==> src/rtl/divider_pkg.sv <==
// divider_pkg -- shared definitions for the iterative divider.
//   DIV_WIDTH   : operand width (quotient and remainder are each this wide)
//   DIV_ITER    : number of radix-2 iterations (one quotient bit each)
//   DIV_LATENCY : edges from operand capture to the result strobe
//   div_state_e : controller states IDLE -> CALC -> FIX -> DONE
//   cond_negate : two's-complement negation when 'neg' is set, used both
//                 for taking magnitudes and for applying the result signs
package divider_pkg;

  localparam int DIV_WIDTH   = 32;
  localparam int DIV_ITER    = 32;
  localparam int DIV_LATENCY = 34;

  typedef enum logic [1:0] {
    IDLE = 2'd0,
    CALC = 2'd1,
    FIX  = 2'd2,
    DONE = 2'd3
  } div_state_e;

  function automatic logic [DIV_WIDTH-1:0] cond_negate(input logic [DIV_WIDTH-1:0] v,
                                                       input logic                 neg);
    logic [DIV_WIDTH-1:0] res;
    if (neg) begin
      res = ~v + 32'd1;
    end else begin
      res = v;
    end
    return res;
  endfunction

endpackage

==> src/rtl/Divider_Unsighed.sv <==
// Divider_Unsighed -- legacy name for the unsigned divider (divider with SIGNED=0).
//   Ports identical to divider; m_axis_dout_tuser exists only when
//   DIVIDER_DBZ_FLAG_EN is defined.
module Divider_Unsighed
  import divider_pkg::*;
(
  input  logic                   aclk,
  input  logic                   aresetn,
  input  logic                   s_axis_divisor_tvalid,
  input  logic [DIV_WIDTH-1:0]   s_axis_divisor_tdata,
  input  logic                   s_axis_dividend_tvalid,
  input  logic [DIV_WIDTH-1:0]   s_axis_dividend_tdata,
  output logic                   m_axis_dout_tvalid,
  output logic [2*DIV_WIDTH-1:0] m_axis_dout_tdata
`ifdef DIVIDER_DBZ_FLAG_EN
  ,
  output logic                   m_axis_dout_tuser
`endif
);

  divider #(.SIGNED(1'b0)) u_divider (
    .aclk                   (aclk),
    .aresetn                (aresetn),
    .s_axis_divisor_tvalid  (s_axis_divisor_tvalid),
    .s_axis_divisor_tdata   (s_axis_divisor_tdata),
    .s_axis_dividend_tvalid (s_axis_dividend_tvalid),
    .s_axis_dividend_tdata  (s_axis_dividend_tdata),
    .m_axis_dout_tvalid     (m_axis_dout_tvalid),
    .m_axis_dout_tdata      (m_axis_dout_tdata)
`ifdef DIVIDER_DBZ_FLAG_EN
    ,
    .m_axis_dout_tuser      (m_axis_dout_tuser)
`endif
  );

endmodule

==> src/rtl/divider.sv <==
// divider -- 32-bit iterative radix-2 restoring divider, fixed 34-cycle latency.
//   aclk / aresetn            : clock, asynchronous active-low reset
//   s_axis_divisor_tvalid/tdata  : divisor operand (no tready)
//   s_axis_dividend_tvalid/tdata : dividend operand (no tready)
//   m_axis_dout_tvalid        : one-cycle result strobe
//   m_axis_dout_tdata         : {quotient, remainder}, held until next result
//   m_axis_dout_tuser         : divide-by-zero flag, present only when the
//                               macro DIVIDER_DBZ_FLAG_EN is defined
// SIGNED=1 gives truncating two's-complement division (remainder takes the
// sign of the dividend); SIGNED=0 gives unsigned division. Divisor 0 yields
// quotient all-ones and remainder equal to the dividend in both modes.
module divider
  import divider_pkg::*;
#(
  parameter bit SIGNED = 1'b1
) (
  input  logic                   aclk,
  input  logic                   aresetn,
  input  logic                   s_axis_divisor_tvalid,
  input  logic [DIV_WIDTH-1:0]   s_axis_divisor_tdata,
  input  logic                   s_axis_dividend_tvalid,
  input  logic [DIV_WIDTH-1:0]   s_axis_dividend_tdata,
  output logic                   m_axis_dout_tvalid,
  output logic [2*DIV_WIDTH-1:0] m_axis_dout_tdata
`ifdef DIVIDER_DBZ_FLAG_EN
  ,
  output logic                   m_axis_dout_tuser
`endif
);

  localparam logic [4:0] LAST_ITER = 5'(DIV_ITER - 1);

  div_state_e             state_r;
  div_state_e             state_nxt_s;
  logic [4:0]             cnt_r;
  logic [DIV_WIDTH-1:0]   quo_r;     // dividend magnitude shifting out, quotient bits shifting in
  logic [DIV_WIDTH-1:0]   rem_r;     // partial remainder
  logic [DIV_WIDTH-1:0]   dvs_r;     // divisor magnitude
  logic [DIV_WIDTH-1:0]   dvd_r;     // original dividend, returned on divide-by-zero
  logic                   neg_q_r;
  logic                   neg_rem_r;
  logic                   dbz_r;
  logic [2*DIV_WIDTH-1:0] res_r;     // sign-corrected result staged for DONE
`ifdef DIVIDER_DBZ_FLAG_EN
  logic                   res_dbz_r;
`endif

  logic                   accept_s;
  logic                   dvd_neg_s;
  logic                   dvs_neg_s;
  logic [DIV_WIDTH:0]     shift_s;
  logic                   fits_s;
  logic [DIV_WIDTH-1:0]   trial_s;

  // Operand acceptance, operand signs and the restoring trial subtraction.
  always_comb begin
    accept_s  = (state_r == IDLE) && s_axis_divisor_tvalid && s_axis_dividend_tvalid;
    dvd_neg_s = SIGNED && s_axis_dividend_tdata[DIV_WIDTH-1];
    dvs_neg_s = SIGNED && s_axis_divisor_tdata[DIV_WIDTH-1];
    shift_s   = {rem_r, quo_r[DIV_WIDTH-1]};
    fits_s    = (shift_s >= {1'b0, dvs_r});
    // When the divisor fits, the true difference is below 2^32, so the
    // low-order subtraction is exact.
    trial_s   = shift_s[DIV_WIDTH-1:0] - dvs_r;
  end

  // Controller next-state logic.
  always_comb begin
    state_nxt_s = state_r;
    case (state_r)
      IDLE: begin
        if (accept_s) begin
          state_nxt_s = CALC;
        end else begin
          state_nxt_s = IDLE;
        end
      end
      CALC: begin
        if (cnt_r == LAST_ITER) begin
          state_nxt_s = FIX;
        end else begin
          state_nxt_s = CALC;
        end
      end
      FIX:     state_nxt_s = DONE;
      DONE:    state_nxt_s = IDLE;
      default: state_nxt_s = IDLE;
    endcase
  end

  // Controller state register.
  always_ff @(posedge aclk or negedge aresetn) begin
    if (!aresetn) begin
      state_r <= IDLE;
    end else begin
      state_r <= state_nxt_s;
    end
  end

  // Datapath: capture, iterate, sign-correct, then publish the result.
  always_ff @(posedge aclk or negedge aresetn) begin
    if (!aresetn) begin
      cnt_r              <= 5'd0;
      quo_r              <= 32'd0;
      rem_r              <= 32'd0;
      dvs_r              <= 32'd0;
      dvd_r              <= 32'd0;
      neg_q_r            <= 1'b0;
      neg_rem_r          <= 1'b0;
      dbz_r              <= 1'b0;
      res_r              <= 64'd0;
      m_axis_dout_tvalid <= 1'b0;
      m_axis_dout_tdata  <= 64'd0;
`ifdef DIVIDER_DBZ_FLAG_EN
      res_dbz_r          <= 1'b0;
      m_axis_dout_tuser  <= 1'b0;
`endif
    end else begin
      m_axis_dout_tvalid <= 1'b0;
      case (state_r)
        IDLE: begin
          if (accept_s) begin
            dvd_r     <= s_axis_dividend_tdata;
            quo_r     <= cond_negate(s_axis_dividend_tdata, dvd_neg_s);
            dvs_r     <= cond_negate(s_axis_divisor_tdata, dvs_neg_s);
            rem_r     <= 32'd0;
            cnt_r     <= 5'd0;
            neg_q_r   <= dvd_neg_s ^ dvs_neg_s;
            neg_rem_r <= dvd_neg_s;
            dbz_r     <= (s_axis_divisor_tdata == 32'd0);
          end
        end
        CALC: begin
          quo_r <= {quo_r[DIV_WIDTH-2:0], fits_s};
          rem_r <= fits_s ? trial_s : shift_s[DIV_WIDTH-1:0];
          cnt_r <= cnt_r + 5'd1;
        end
        FIX: begin
          // 0x80000000 / -1 needs no special case: the magnitude quotient
          // 0x80000000 with a positive sign already reads as 0x80000000.
          if (dbz_r) begin
            res_r <= {32'hFFFF_FFFF, dvd_r};
          end else begin
            res_r <= {cond_negate(quo_r, neg_q_r), cond_negate(rem_r, neg_rem_r)};
          end
`ifdef DIVIDER_DBZ_FLAG_EN
          res_dbz_r <= dbz_r;
`endif
        end
        DONE: begin
          m_axis_dout_tvalid <= 1'b1;
          m_axis_dout_tdata  <= res_r;
`ifdef DIVIDER_DBZ_FLAG_EN
          m_axis_dout_tuser  <= res_dbz_r;
`endif
        end
        default: begin
          m_axis_dout_tvalid <= 1'b0;
        end
      endcase
    end
  end

endmodule

==> config.mk <==
export PLATFORM = asap7
export DESIGN_NAME = Divider_Unsighed
export DESIGN_NICKNAME = d
export VERILOG_FILES = /design/src/rtl/divider_pkg.sv /design/src/rtl/Divider_Unsighed.sv /design/src/rtl/divider.sv
export SDC_FILE = /design/constraint.sdc
export NUM_CORES = 1
export LEC_CHECK = 0
export ABC_CLOCK_PERIOD_IN_PS = 300
export BUFFER_PORTS_ARGS = -buffer_cell BUFx2_ASAP7_75t_R
export CAP_MARGIN = 10
export CORE_MARGIN = 2
export CORE_UTILIZATION = 45
export CORNER = BC
export DETAILED_ROUTE_END_ITERATION = 7
export PLACE_DENSITY = 0.72
export SLEW_MARGIN = 20
export SYNTH_ARGS = -nofsm -noshare
export SYNTH_HDL_FRONTEND = slang
export SYNTH_SLANG_ARGS = --single-unit
==> constraint.sdc <==
# times in ps, capacitances in fF
create_clock -name aclk -period 300 [get_ports aclk]
set_input_delay 45 -clock aclk [delete_from_list [all_inputs] [get_ports aclk]]
set_output_delay 45 -clock aclk [all_outputs]
set_load 0.5 [all_outputs]
==> asap7_excerpts/config.mk <==
# Excerpt of asap7/config.mk
# A value set with ?= is a default, which the design's own settings replace.
export DONT_USE_CELLS          = *x1p*_ASAP7* *xp*_ASAP7*
export DONT_USE_CELLS          += SDF* ICG*
export MIN_ROUTING_LAYER       ?= M2
export MIN_CLK_ROUTING_LAYER   ?= M4
export MAX_ROUTING_LAYER       ?= M7
==> asap7_excerpts/tech.lef <==
# Excerpt of asap7/lef/asap7_tech_1x_201209.lef
LAYER M2
  TYPE ROUTING ;
  DIRECTION HORIZONTAL ;
  WIDTH 0.018 ;
  PITCH 0.045 0.036 ;
END M2
LAYER M3
  TYPE ROUTING ;
  DIRECTION VERTICAL ;
  PITCH 0.036 ;
  WIDTH 0.018 ;
END M3
LAYER M4
  TYPE ROUTING ;
  DIRECTION HORIZONTAL ;
  PITCH 0.048 ;
  WIDTH 0.024 ;
END M4
LAYER M5
  TYPE ROUTING ;
  DIRECTION VERTICAL ;
  PITCH 0.048 ;
  WIDTH 0.024 ;
END M5
LAYER M6
  TYPE ROUTING ;
  DIRECTION HORIZONTAL ;
  PITCH 0.064 ;
  WIDTH 0.032 ;
END M6
LAYER M7
  TYPE ROUTING ;
  DIRECTION VERTICAL ;
  PITCH 0.064 ;
  WIDTH 0.032 ;
  TYPE ROUTING ;
  DIRECTION VERTICAL ;
END M7
# Excerpt of asap7/lef/asap7sc7p5t_28_R_1x_220121a.lef
SITE asap7sc7p5t
  CLASS CORE ;
  SIZE 0.054 BY 0.270 ;
END asap7sc7p5t
==> asap7_excerpts/setRC.tcl <==
# Excerpt of asap7/setRC.tcl
# Resistance in kohm and capacitance in fF, per um of wire. Final timing uses extracted values instead.
set_layer_rc -layer M2 -resistance 4.62311E-02 -capacitance 1.84542E-01
set_layer_rc -layer M3 -resistance 3.63251E-02 -capacitance 1.53955E-01
set_layer_rc -layer M4 -resistance 2.03083E-02 -capacitance 1.89434E-01
set_layer_rc -layer M5 -resistance 1.93005E-02 -capacitance 1.71593E-01
set_layer_rc -layer M6 -resistance 1.18619E-02 -capacitance 1.76146E-01
set_layer_rc -layer M7 -resistance 1.25311E-02 -capacitance 1.47030E-01
set_wire_rc -signal -resistance 3.23151E-02 -capacitance 1.73323E-01
set_wire_rc -clock -resistance 5.13971E-02 -capacitance 1.44549E-01
==> asap7_excerpts/cells.lib <==
/* An excerpt, not the whole library; the values are those that the flow read. Cells: for some kinds
   of gate, the type with the most instances after synthesis of run 1. It also covers part of the
   worst setup path after layout of run 1. Some of that path's arcs have their delay table, with
   only the index points near the path's slews and loads. Where several tables fit an arc's edges,
   the slowest sets its delay; tables that set no delay on this path are left out. All files have
   the units and conditions of the first. Everything else is left out. */
/* asap7/lib/NLDM/asap7sc7p5t_AO_RVT_FF_nldm_211120.lib.gz */
library (asap7sc7p5t_AO_RVT_FF_nldm_211120) {
  delay_model : table_lookup;
  capacitive_load_unit (1,ff);
  leakage_power_unit : "1pW";
  time_unit : "1ps";
  voltage_unit : "1V";
  nom_temperature : 0;
  nom_voltage : 0.77;
  operating_conditions (PVT_0P77V_0C) {
    process : 1;
    temperature : 0;
    voltage : 0.77;
  }
  cell (AO21x1_ASAP7_75t_R) {
    area : 0.08748;
    leakage_power () {
      value : 82.0151;
    }
    pin (Y) {
      direction : output;
      function : "(A1 * A2) + (B)";
    }
    pin (A1) {
      direction : input;
      capacitance : 0.620008;
    }
    pin (A2) {
      direction : input;
      capacitance : 0.634173;
    }
    pin (B) {
      direction : input;
      capacitance : 0.634463;
    }
  }
}
/* asap7/lib/NLDM/asap7sc7p5t_INVBUF_RVT_FF_nldm_220122.lib.gz */
library (asap7sc7p5t_INVBUF_RVT_FF_nldm_211120) {
  lu_table_template (delay_template_7x7_x1) {
    variable_1 : input_net_transition;
    variable_2 : total_output_net_capacitance;
  }
  cell (INVx1_ASAP7_75t_R) {
    area : 0.04374;
    leakage_power () {
      value : 32.6162;
    }
    pin (Y) {
      direction : output;
      function : "!A";
      timing () {
        related_pin : "A";
        timing_sense : negative_unate;
        timing_type : combinational;
        cell_rise (delay_template_7x7_x1) {
          index_1 ("10, 20, 40");
          index_2 ("1.44, 2.88");
          values ( \
            "8.77241, 12.5882", \
            "11.5546, 16.0743", \
            "15.3862, 21.4407" \
          );
        }
      }
    }
    pin (A) {
      direction : input;
      capacitance : 0.683716;
    }
  }
}
/* asap7/lib/NLDM/asap7sc7p5t_OA_RVT_FF_nldm_211120.lib.gz */
library (asap7sc7p5t_OA_RVT_FF_nldm_211120) {
  lu_table_template (delay_template_7x7_x1) {
    variable_1 : input_net_transition;
    variable_2 : total_output_net_capacitance;
  }
  cell (OA211x2_ASAP7_75t_R) {
    area : 0.11664;
    pin (Y) {
      direction : output;
      function : "(A1 * B * C) + (A2 * B * C)";
      timing () {
        related_pin : "A2";
        timing_sense : positive_unate;
        timing_type : combinational;
        cell_fall (delay_template_7x7_x1) {
          index_1 ("5, 10, 20");
          index_2 ("1.44, 2.88, 5.76");
          values ( \
            "22.2619, 25.0591, 29.6048", \
            "23.5575, 26.3436, 30.8953", \
            "26.6167, 29.4031, 33.9049" \
          );
        }
      }
    }
    pin (A1) {
      direction : input;
      capacitance : 0.541166;
    }
    pin (A2) {
      direction : input;
      capacitance : 0.570419;
    }
    pin (B) {
      direction : input;
      capacitance : 0.437017;
    }
    pin (C) {
      direction : input;
      capacitance : 0.447261;
    }
  }
  cell (OA21x2_ASAP7_75t_R) {
    area : 0.10206;
    leakage_power () {
      value : 118.393;
    }
    pin (Y) {
      direction : output;
      function : "(A1 * B) + (A2 * B)";
    }
    pin (A1) {
      direction : input;
      capacitance : 0.618357;
    }
    pin (A2) {
      direction : input;
      capacitance : 0.64849;
    }
    pin (B) {
      direction : input;
      capacitance : 0.636321;
    }
  }
}
/* asap7/lib/NLDM/asap7sc7p5t_SIMPLE_RVT_FF_nldm_211120.lib.gz */
library (asap7sc7p5t_SIMPLE_RVT_FF_nldm_250407) {
  lu_table_template (delay_template_7x7) {
    variable_1 : input_net_transition;
    variable_2 : total_output_net_capacitance;
  }
  cell (FAx1_ASAP7_75t_R) {
    area : 0.20412;
    pin (CON) {
      direction : output;
      function : "(!A * !B) + (!A * !CI) + (!B * !CI)";
      timing () {
        related_pin : "CI";
        timing_sense : negative_unate;
        timing_type : combinational;
        when : "(A * !B)";
        cell_fall (delay_template_7x7) {
          index_1 ("10, 20, 40");
          index_2 ("1.44, 2.88, 5.76");
          values ( \
            "15.5025, 21.48, 33.2613", \
            "18.5059, 24.4997, 36.3204", \
            "23.4233, 30.4684, 42.4802" \
          );
        }
      }
    }
    pin (SN) {
      direction : output;
      function : "(A * B * !CI) + (A * !B * CI) + (!A * B * CI) + (!A * !B * !CI)";
    }
    pin (A) {
      direction : input;
      capacitance : 2.04328;
    }
    pin (B) {
      direction : input;
      capacitance : 2.24198;
    }
    pin (CI) {
      direction : input;
      capacitance : 1.65129;
    }
  }
  cell (NAND2x1_ASAP7_75t_R) {
    area : 0.08748;
    cell_leakage_power : 73.0228;
    leakage_power () {
      value : 73.0228;
    }
    pin (Y) {
      direction : output;
      function : "(!A) + (!B)";
    }
    pin (A) {
      direction : input;
      capacitance : 1.07898;
    }
    pin (B) {
      direction : input;
      capacitance : 1.08055;
    }
  }
  cell (NAND3x1_ASAP7_75t_R) {
    area : 0.16038;
    pin (Y) {
      direction : output;
      function : "(!A) + (!B) + (!C)";
      timing () {
        related_pin : "A";
        timing_sense : negative_unate;
        timing_type : combinational;
        cell_rise (delay_template_7x7) {
          index_1 ("5, 10, 20, 40");
          index_2 ("0.72, 1.44");
          values ( \
            "7.12961, 9.28674", \
            "8.72899, 10.8343", \
            "11.1919, 13.8669", \
            "14.7761, 18.2424" \
          );
        }
      }
    }
    pin (A) {
      direction : input;
      capacitance : 1.42068;
    }
    pin (B) {
      direction : input;
      capacitance : 1.38196;
    }
    pin (C) {
      direction : input;
      capacitance : 1.33341;
    }
  }
}
/* asap7/lib/NLDM/asap7sc7p5t_SEQ_RVT_FF_nldm_220123.lib */
library (asap7sc7p5t_SEQ_RVT_FF_nldm_220123) {
  lu_table_template (delay_template_7x7) {
    variable_1 : input_net_transition;
    variable_2 : total_output_net_capacitance;
  }
  cell (DFFASRHQNx1_ASAP7_75t_R) {
    area : 0.37908;
    leakage_power () {
      value : 190.671;
    }
    pin (QN) {
      direction : output;
      function : "IQN";
      timing () {
        related_pin : "CLK";
        timing_sense : non_unate;
        timing_type : rising_edge;
        cell_fall (delay_template_7x7) {
          index_1 ("10, 20");
          index_2 ("0.72, 1.44, 2.88");
          values ( \
            "38.0546, 41.9779, 48.2945", \
            "40.8568, 44.7739, 51.0991" \
          );
        }
      }
    }
    pin (CLK) {
      direction : input;
      capacitance : 0.503152;
    }
    pin (D) {
      direction : input;
      capacitance : 0.623429;
    }
    pin (RESETN) {
      direction : input;
      capacitance : 0.802909;
    }
    pin (SETN) {
      direction : input;
      capacitance : 1.16446;
    }
    ff (IQN,IQNN) {
      clear : "!SETN";
      clocked_on : "CLK";
      next_state : "!D";
      preset : "!RESETN";
    }
  }
}
### Yosys cells after proc, flatten, opt, wreduce, memory -nomap -nowiden

Cells that the tools add are included.

| word-level totals | value |
|---|---|
| output and inout port bits | 65 |
| word-level logic and storage cells | 37 |
| bits in registers | 265 |
| input bits | 68 |

| operators by class | value |
|---|---|
| $add $sub $neg | 2 |
| mux-type cells | 12 |
| eq/ne operators | 5 |
| order comparisons | 1 |
| reduce and logical (&&, ||, !) cells | 7 |

Operators by type and width:

| cell | count |
|---|---|
| $pmux W32 S2 | 2 |
| $mux W32 | 3 |
| $mux W64 | 1 |
| $ge A33 B32 Y1 | 1 |
| $logic_not A32 Y1 | 1 |
| $sub A32 B32 Y32 | 1 |
| $pmux W5 S2 | 1 |
| $pmux W2 S4 | 1 |
| $add A5 B1 Y5 const B | 1 |
| $eq A5 B5 Y1 const B | 1 |
| $mux W5 | 1 |
| $eq A2 B2 Y1 const B | 2 |
| $reduce_and A2 Y1 | 2 |
| $eq A2 B1 Y1 const B | 1 |
| $logic_and A1 B1 Y1 | 2 |
| $logic_not A2 Y1 | 1 |
| $mux W1 | 2 |
| $mux W2 | 1 |
| $ne A2 B1 Y1 const B | 1 |
| $reduce_bool A2 Y1 | 1 |

### Longest topological paths before layout

Gate-level depths: netlist of run 1.

| logic depth | value |
|---|---|
| depth in word-level cells | 5 |
| mapped depth | 12 |
| depth with buffers taken out | 12 |

### Least setup slack after synthesis of run 1

No wires, ideal clock.

| timing | value |
|---|---|
| path type | register -> register |
| start point | reg u_divider.dvs_r[0] |
| end point | reg u_divider.rem_r[24] |
| required time | 284.7 ps |
| arrival | 290.6 ps |
| cell stages (with the launch flop) | 13 |
| setup slack | -6.0 ps |
| period minus slack after synthesis | 306.0 ps |
| path through | DFFASRHQNx1 > INVx1 > NAND2x1 > INVx1 > FAx1 > MAJx2 > OA211x2 > OR3x1 > AND4x1 > OA31x2 > OA21x2 > OR5x1 > NAND3x1 |

| on the way | value |
|---|---|
| cells in the longest elaborated chain, start to end | 3 |
| elaborated cells between the ends (all ways) | 4 |
| classes of those cells | 1 x add/sub; 1 x order compare; 2 x mux |

RTL lines:

| item | RTL line | RTL |
|---|---|---|
| start: declaration | divider.sv:38 | `logic [DIV_WIDTH-1:0] dvs_r;` |
| start signal: assignment | divider.sv:125 | `dvs_r <= cond_negate(s_axis_divisor_tdata, dvs_neg_s);` |
| $sub A32 B32 Y32 / $ge A33 B32 Y1 (equally long branches) | divider.sv:64, divider.sv:61 |  |
| $mux W32 * | divider.sv:135 | `rem_r <= fits_s ? trial_s : shift_s[DIV_WIDTH-1:0];` |
| $pmux W32 S2 * | divider.sv:120 | `case (state_r)` |
| end signal: assignment | divider.sv:135 |  |
| end: declaration | divider.sv:37 | `logic [DIV_WIDTH-1:0] rem_r;` |

Every way passes the cells marked *; elsewhere a longest branch is shown, timed or not.
A chain may end at the register's enable or synchronous reset.

### Worst setup path after layout of run 1

Same ends and word-level chain as after synthesis.

### Cells and area after synthesis of run 1, for the excerpt's cell types

Cells by type:

| cell | count | total area (sq um) |
|---|---|---|
| DFFASRHQNx1 | 265 | 100.456 |
| INVx1 | 150 | 6.561 |
| NAND2x1 | 145 | 12.685 |
| OA21x2 | 127 | 12.962 |
| AO21x1 | 97 | 8.486 |
| OA211x2 | 59 | 6.882 |
| NAND3x1 | 2 | 0.321 |
| FAx1 | 1 | 0.204 |
| other types (37) | 603 | 64.633 |
| total | 1449 | 213.189 |

### Cell delays on the worst setup path of the routed design of run 1

Extracted parasitics: loads include the wires, and delays are computed at the effective capacitance, not at the whole load.

| launch | value |
|---|---|
| path type | register -> register |
| clock arrival at the launching flip-flop | 65.1 ps |

Arc by arc:

| cell | timing arc | transitions | input wire delay (ps) | input transition (ps) | load (fF) | arc delay (ps) | arrival at the output (ps) |
|---|---|---|---|---|---|---|---|
| DFFASRHQNx1 | CLK -> QN | rise -> fall | 0.0 | 13.4 | 1.63 | 43.7 | 108.8 |
| INVx1 | A -> Y | fall -> rise | 0.1 | 20.3 | 2.03 | 13.4 | 122.3 |
| NAND2x1 | A -> Y | rise -> fall | 0.1 | 17.3 | 1.66 | 9.7 | 132.1 |
| INVx1 | A -> Y | fall -> rise | 0.1 | 16.0 | 1.69 | 11.1 | 143.3 |
| FAx1 | CI -> CON | rise -> fall | 0.1 | 14.3 | 1.74 | 18.0 | 161.4 |
| MAJx2 | A -> Y | fall -> fall | 0.1 | 26.7 | 1.46 | 25.0 | 186.6 |
| OA211x2 | A2 -> Y | fall -> fall | 0.1 | 9.2 | 2.06 | 24.4 | 211.1 |
| OR3x1 | B -> Y | fall -> fall | 0.4 | 13.0 | 1.50 | 23.6 | 235.1 |
| AND4x1 | B -> Y | fall -> fall | 0.0 | 12.5 | 3.03 | 19.0 | 254.1 |
| OA31x2 | A2 -> Y | fall -> fall | 0.4 | 18.0 | 4.38 | 24.3 | 278.8 |
| OA21x2 | A2 -> Y | fall -> fall | 0.2 | 17.9 | 0.74 | 19.5 | 298.5 |
| OR5x1 | D -> Y | fall -> fall | 0.1 | 6.9 | 1.64 | 35.2 | 333.7 |
| NAND3x1 | A -> Y | fall -> rise | 0.2 | 16.8 | 0.71 | 10.4 | 344.3 |

| at the end point | value |
|---|---|
| arrival | 344.3 ps |
| required time | 347.4 ps |
| setup slack | 3.1 ps |

==> qor.txt, run 1 <==
Sink Count - 265
Critical path peak fanout - 4
Antenna Cells - 0
Synth Area per Inst - 0.147 sq um
GRT overflow - 0
Kind of end point of the critical path - flip-flop
P_leak - 132 nW
Power Dens Cells - 34000 nW/um^2
Via Count - 15800
Hold Vio Cnt, Final - 0
Die Ht - 25.8 um
FF+latch area - 100 sq um
Status - finished clean
Buffers & Inverters on Critical Path - 2
Worst Tran Pin Value - 143 ps
Core Region - 469 sq um
Port Buffers - 132
Fmax - 3370 MHz
Critical Path Slowest Stage Cell - DFFASRHQNx1
Crit-path leading delay family - simple AND/OR/NAND/NOR gates
Yosys warning count - 1
Main flop type after synthesis - DFFASRHQNx1
Total GRT Usage - 0.0876
Die area - 664 sq um
Final core occ - 0.544
Req. time, crit path - 347 ps
Max transition margin - 0.554
CP Launch Type - flip-flop
Seq/Total Area, Yosys - 0.471
Drc violations - 0
Leading cell type by number of instances after synthesis - DFFASRHQNx1
Peak supply drop - 0.0104 V
MaxCap Viol Count - 0
Worst EP arrival - 344 ps
WS Path Type - flip-flop to flip-flop
Min Clock Period, post-route - 297 ps
Yosys top cell by area - DFFASRHQNx1
FP Rows - 80
RSZ-0062 raised after global routing - true
Yosys cell types - 45
Layout area overhead - 19.7%
Clk root buf - BUFx8
Post-synthesis instance area - 213 sq um
Reg2reg path depth - 12
Syn Inst Count - 1449
Async SR Flop Fraction - 1.00
Count of final max-slew check failures - 0
Clock Tree Buf Depth - 3
IO Count - 133
Synth cell count leaders - DFFASRHQNx1, INVx1, NAND2x1
Finish-stage setup viols - 0
CTS clock-pin slew for the worst setup and hold paths - 16 ps
Die W - 25.8 um
Total CTS buffers - 16
Vias in the first global route - 14100
Area occupied by multi-input gates - 99.7 sq um
Post-synthesis register bit count - 265
CTS tree - done
Fill cells - 2343
Yosys top cell area share - 0.471
CP cell instances - INVx1 > NAND2x1 > INVx1 > FAx1 > MAJx2 > OA211x2 > OR3x1 > AND4x1 > OA31x2 > OA21x2 > OR5x1 > NAND3x1
ANT nets after route - 0
DRT Wirelength - 5030 um
Gp weighted congestion - 0.598
Largest net degree at the start of global routing - 83
Post-DP HPWL - 3840 um
Cell depth of the worst setup path - 12
Clock latency on the worst-skew pair - 67 ps
H-tree depth - 1
Min-delay worst type - primary input to flip-flop
WL/cell - 2.37 um
Vias/cell - 7.45
Area contributors post-synth - DFFASRHQNx1, OA21x2, NAND2x1, OAI21x1, AO21x1
Worst hold path cell count - 3
Clock Skew - 8.40 ps
Final net count - 2022
Delay of the slowest critical-path stage - 44 ps
Starting Density - 0.455
First-pass GRT wire length - 7670 um
Ratio of cells with drive above 1 in the final layout - 0.340
Crit path top cell by count - INVx1
Detailed Routing Iterations Pass 1 - 4
Setup Total Neg Slack - 0 ps
Period utilisation layout - 0.990
Drt first-iter violations - 379
[per-layer routing]
layer	routed length [um]	track usage	part of all wire
M4	550	0.0168	0.11
M3	2550	0.186	0.51
M6	0	0	0
M2	1740	0.201	0.35
M5	191	0.0221	0.038
M7	0	0	0
[worst paths after layout]
kind | slack, ps | from | end
hold / removal | 2 | s_axis_divisor_tdata[9] | u_divider.dvs_r[9]
setup reg to reg | 3 | u_divider.dvs_r[0] | u_divider.rem_r[24]
setup / recovery | 3 | u_divider.dvs_r[0] | u_divider.rem_r[24]
hold reg to reg | 39 | u_divider.dvd_r[14] | u_divider.dvd_r[14]
max in group asynchronous | 207 | aresetn | u_divider.dvs_r[6]
min in group asynchronous | 7 | aresetn | u_divider.quo_r[16]
[cell type report]
type / count / area share
Clock buffer: 20 / 0.0222
Clock inverter: 8 / 0.00668
Inverter: 150 / 0.0258
Multi-Input combinational cell: 947 / 0.391
Sequential cell: 265 / 0.394
Tap cell: 160 / 0.0183
Tie cell: 265 / 0.0454
Timing Repair Buffer: 308 / 0.0974
[metrics by stage]
stage	total power, mW	hold slack [ps]	worst slack (ps)	cell area, sq um	instances
3_3_place_gp	7.44	38.3	12.5	241	2012
6_report	8.69	1.57	3.05	255	2123
2_1_floorplan	6.59	28.1	-5.02	225	1713
5_1_grt	8.94	-1.41	-4.17	255	2123
4_1_cts	8.58	0.604	0.737	254	2106
3_5_place_dp	7.49	38.7	8.84	241	2012
[state kept, by name (all words and copies together) (netlist names), 2 cells and up]
signal / count
u_divider.state_r: 2
u_divider.cnt_r: 5
u_divider.m_axis_dout_tdata: 64
u_divider.res_r: 64
u_divider.quo_r: 32
u_divider.dvd_r: 32
u_divider.rem_r: 32
u_divider.dvs_r: 32
[cells in the final DEF, fill, tap and decap left out, drive strengths merged, types with 7 or more instances in the layout]
master	Yosys	final
BUF	86	328
AO32	31	31
NOR2	47	47
AO21	98	98
AND3	58	58
OR2	18	18
AO22	7	7
NAND2	145	145
AO221	9	9
AND4	22	22
AOI21	35	35
XNOR2	44	44
OA211	59	59
OAI21	91	91
MAJ	17	17
AND2	45	45
TIEHI	1	265
DFFASRHQN	265	265
OR4	15	15
OA21	127	127
OR3	40	40
INV	150	154
[repair_timing]
action                                  CTS  global route
setup buffers                             0            13
endpoints found under the setup margin    0            13
endpoints found under the hold margin    91             4
hold buffers                             66             4
gates resized for setup                   0             3
[worst register-to-register path, stage delays in order (launching register included)]
cell	delay, ps
DFFASRHQNx1	44
INVx1	14
NAND2x1	10
INVx1	11
FAx1	18
MAJx2	25
OA211x2	25
OR3x1	24
AND4x1	19
OA31x2	25
OA21x2	20
OR5x1	35
NAND3x1	11
[where the power goes]
group          total [mW]  internal, mW  switching [mW]
clock network        1.06         0.555           0.509
registers            2.49          2.00           0.495
logic                5.13          2.63            2.50
[cell families (layout without fill, tap and decap cells)]
kind of cell | count (synthesis) | after routing | synth area share
AOI/OAI and AO/OA | 474 | 474 | 0.245
and+or+nand+nor | 407 | 407 | 0.174
DFF | 265 | 265 | 0.471
buffers and inverters | 236 | 486 | 0.0617
xor gates and xnor gates | 48 | 48 | 0.0365
adders and majority gates | 18 | 18 | 0.0114
other | 1 | 265 | 0.000205
Power figures use the tool's default switching activity.
==> run 2, diff against run 1 <==
CELL_PAD_IN_SITES_DETAIL_PLACEMENT = 1   (was default)
CELL_PAD_IN_SITES_GLOBAL_PLACEMENT = 1   (was default)
PLACE_DENSITY = 0.84   (was 0.72)
==> qor.txt, run 2 (synthesis gave the netlist of run 1 again) <==
IO Count - 133
Critical path peak fanout - 19
Largest net degree at the start of global routing - 79
Antenna Cells - 0
Kind of end point of the critical path - flip-flop
Most frequent cells in the layout - DFFASRHQNx1, TIEHIx1, BUFx2
Fmax - 3360 MHz
DRT Wirelength - 5530 um
Setup Total Neg Slack - 0 ps
Delay of the slowest critical-path stage - 55 ps
FF-to-FF setup slack - 3 ps
Power Dens Cells - 34400 nW/um^2
Min-delay worst type - primary input to flip-flop
Via Count - 15800
Total CTS buffers - 16
Worst Tran Pin Value - 228 ps
Max transition margin - 0.289
CP Launch Type - flip-flop
Peak supply drop - 0.0114 V
ANT nets after route - 0
Gp weighted congestion - 0.595
Clock Skew - 8.40 ps
GRT overflow - 0
Crit path top cell by count - AND4x1
Final net count - 2017
Sink Count - 265
Finish-stage setup viols - 0
Starting Density - 0.455
Die Ht - 25.8 um
Core Region - 469 sq um
Final Non-Filler Cells - 2117
CTS tree - done
Post-DP HPWL - 4240 um
Port Buffers - 132
WS Path Type - flip-flop to flip-flop
Clock latency on the worst-skew pair - 69 ps
Drt first-iter violations - 334
Worst EP arrival - 358 ps
Min Clock Period, post-route - 297 ps
Die area - 664 sq um
CP cell instances - XNOR2x2 > AND4x1 > AND4x1 > AND4x1 > AOI211x1 > OA21x2 > BUFx6f > OR4x1 > AO32x1
Total GRT Usage - 0.0976
Status - finished clean
Ratio of cells with drive above 1 in the final layout - 0.339
Vias/cell - 7.44
MaxCap Viol Count - 0
Vias in the first global route - 14900
First-pass GRT wire length - 8500 um
CTS clock-pin slew for the worst setup and hold paths - 13 ps
Period utilisation layout - 0.991
Final Hold Slack - 2.39 ps
FP Rows - 80
Layout area overhead - 19.3%
H-tree depth - 1
Post-Place Cells - 2017
Detailed Routing Iterations Pass 1 - 4
Clk root buf - BUFx8
Clock Tree Buf Depth - 3
Drc violations - 0
Hold Vio Cnt, Final - 0
Count of final max-slew check failures - 0
Regs by FF count - u_divider.m_axis_dout_tdata x64, u_divider.res_r x64
Die W - 25.8 um
WL/cell - 2.61 um
Critical Path Slowest Stage Cell - DFFASRHQNx1
P_leak - 132 nW
Req. time, crit path - 360 ps
-- run 2: cell count changes in the layout (fill, tap and decap cells not counted), sizes merged --
cell     change
CKINVDC      -3
BUF          -2
INV          -1
-- run 2: area by class of cell --
cell class,count,area [sq um]
tie,265,11.6
tap,160,4.67
fill,3191,215
clock inverter,4,0.583
clock buffer,23,6.24
multi-input combinational,947,99.7
inverter,150,6.62
sequential,265,100
timing repair buffer,303,24.5
-- run 2: worst max-delay path, delay by kind of cell (launching register included) --
kind / cells / cell delay [ps]
AOI/OAI and AO/OA: 3 / 55
DFF: 1 / 55
buffers and inverters: 1 / 19
and+or+nand+nor: 4 / 119
xor gates and xnor gates: 1 / 31
-- run 2: worst paths after layout --
path	from	endpoint	depth (start not counted)
worst max-delay path	u_divider.rem_r[11]	u_divider.rem_r[19]	9
worst min-delay path	s_axis_divisor_tdata[0]	u_divider.dvs_r[0]	4
worst max register to register	u_divider.rem_r[11]	u_divider.rem_r[19]	9
worst min register to register	u_divider.dvd_r[19]	u_divider.dvd_r[19]	1
max in group asynchronous	aresetn	u_divider.m_axis_dout_tdata[11]	4
min in group asynchronous	aresetn	u_divider.m_axis_dout_tdata[60]	3
-- run 2: layer usage --
layer	track usage	up-vias	wire length (um)
M1	-	5705	-
M2	0.215	9002	1850
M3	0.218	919	2960
M4	0.0209	134	561
M5	0.0183	0	156
M6	0	0	0
M7	0	-	0
-- run 2: through the flow --
stage          power (mW)  worst slack (ps)   util  area (sq um)
2_1_floorplan        6.59             -5.02      -           225
4_1_cts              8.69             0.789  0.540           253
6_report             8.76              2.55  0.542           254
5_1_grt              9.03             -2.11  0.542           254
3_3_place_gp         7.49              9.83  0.516           242
3_5_place_dp         7.59              5.10  0.516           242
-- run 2: timing repair --
action                                  4_1_cts  5_1_grt
setup buffers                                 1        7
endpoints found under the hold margin        67        3
endpoints found under the setup margin        1       11
gates resized for setup                       0        4
pin swaps                                     0        8
hold buffers                                 62        3
-- run 2: report_power, final --
group / switching (mW) / internal [mW]
Combinational: 2.54 / 2.64
Clock: 0.488 / 0.592
Sequential: 0.499 / 2.00
Total: 3.53 / 5.23
==> run 3, diff against run 2 <==
CORE_MARGIN = 1.2   (was 2)
==> qor.txt, run 3 (synthesis gave the netlist of run 1 again) <==
GRT overflow - 0
CTS tree - done
Detailed Routing Iterations Pass 1 - 4
Starting Density - 0.455
M3 Wirelength - 2910 um
Total CTS buffers - 16
FP Rows - 80
ANT nets after route - 0
Via Count - 15900
Finish-stage setup viols - 0
Status - finished clean
Drt first-iter violations - 340
Vias in the first global route - 14800
Core Region - 469 sq um
Top sig layer - M5
Max transition margin - 0.474
RSZ-0062 raised after global routing - true
DRT Wirelength - 5370 um
Peak supply drop - 0.0105 V
M4 routed WL - 480 um
Gp weighted congestion - 0.605
Clock latency on the worst-skew pair - 68 ps
Vias/cell - 7.50
Area post-placement - 242 sq um
Ratio of cells with drive above 1 in the final layout - 0.338
Final Cell Area - 254 sq um
IO Count - 133
Largest net degree at the start of global routing - 60
Power Dens Cells - 34100 nW/um^2
Count of final max-slew check failures - 0
Post-Place Cells - 2012
Most frequent cells in the layout - DFFASRHQNx1, TIEHIx1, BUFx2
Period utilisation layout - 0.988
Clock Skew - 7.75 ps
Total GRT Usage - 0.108
Clock Tree Buf Depth - 3
Layout area overhead - 19.2%
Worst Tran Pin Value - 168 ps
Final net count - 2023
Req. time, crit path - 358 ps
Critical path peak fanout - 10
Final core occ - 0.542
P_leak - 132 nW
Post-DP HPWL - 4080 um
Min Clock Period, post-route - 296 ps
Worst EP arrival - 354 ps
Final Non-Filler Cells - 2120
WL M2 - 1850 um
WS Path Type - flip-flop to flip-flop
MaxCap Viol Count - 0
Hold Vio Cnt, Final - 0
Clk root buf - BUFx8
Die Ht - 24.2 um
Final Power - 8.68 mW
Die area - 584 sq um
Drc violations - 0
First-pass GRT wire length - 8200 um
Port Buffers - 132
CP Launch Type - flip-flop
Kind of end point of the critical path - flip-flop
FF-to-FF setup slack - 4 ps
Fmax - 3370 MHz
Min-delay worst type - primary input to flip-flop
Final Hold Slack - 3.60 ps
Die W - 24.2 um
Antenna Cells - 0
H-tree depth - 1
WL/cell - 2.53 um
CTS clock-pin slew for the worst setup and hold paths - 14 ps
Sink Count - 265
Regs by FF count - u_divider.m_axis_dout_tdata x64, u_divider.res_r x64
[run 3: changes by cell type in the layout (fill, tap and decap cells not counted), sizes merged]
cell,change
INV,-1
BUF,+3
CKINVDC,+1
[run 3: metal layers]
layer / global-route usage / vias up
M7: 0 / -
M5: 0.0177 / 0
M3: 0.247 / 888
M6: 0 / 0
M2: 0.246 / 9175
M4: 0.0139 / 121
M1: - / 5716
[run 3: stage by stage]
stage,worst slack [ps],TNS (ps)
final,3.66,0
after global routing,-2.99,-5.43
after global placement,9.66,0
after detailed placement,6.73,0
after CTS,0.200,0
after floorplan,-5.02,-5.02
[run 3: cell type report]
| cell class | count | area, sq um |
|---|---|---|
| Clock buffer | 20 | 5.29 |
| Clock inverter | 4 | 0.904 |
| Inverter | 150 | 6.58 |
| Tap cell | 160 | 4.67 |
| Sequential cell | 265 | 100 |
| Tie cell | 265 | 11.6 |
| Fill cell | 3190 | 215 |
| Multi-Input combinational cell | 947 | 99.7 |
| Timing Repair Buffer | 309 | 25.0 |
[run 3: worst paths after layout]
kind / cells after the start / startpoint / end
min in group asynchronous: 2 / aresetn / u_divider.rem_r[14]
hold / removal: 3 / s_axis_dividend_tdata[11] / u_divider.dvd_r[11]
hold reg to reg: 1 / u_divider.dvd_r[24] / u_divider.dvd_r[24]
setup reg to reg: 10 / u_divider.dvs_r[4] / u_divider.rem_r[13]
setup / recovery: 10 / u_divider.dvs_r[4] / u_divider.rem_r[13]
max in group asynchronous: 3 / aresetn / u_divider.res_r[19]
[run 3: power by group]
group	switching [mW]	internal, mW	total (mW)
clock network	0.481	0.505	0.987
logic	2.56	2.65	5.20
registers	0.488	2.00	2.49
[run 3: timing repair]
| action | 4_1_cts | 5_1_grt |
|---|---|---|
| hold endpoints to repair | 77 | 7 |
| hold buffers | 68 | 7 |
| endpoints found under the setup margin | 0 | 11 |
| setup buffers | 0 | 9 |
| resized for setup | 0 | 1 |
[run 3: critical path, stage by stage (launching register included)]
cell	delay [ps]
DFFASRHQNx1	48
XNOR2x1	22
OA211x2	32
OA31x2	22
OA21x2	20
OA211x2	26
OR3x2	27
AO21x2	29
BUFx6f	19
AND3x1	12
AO221x2	26
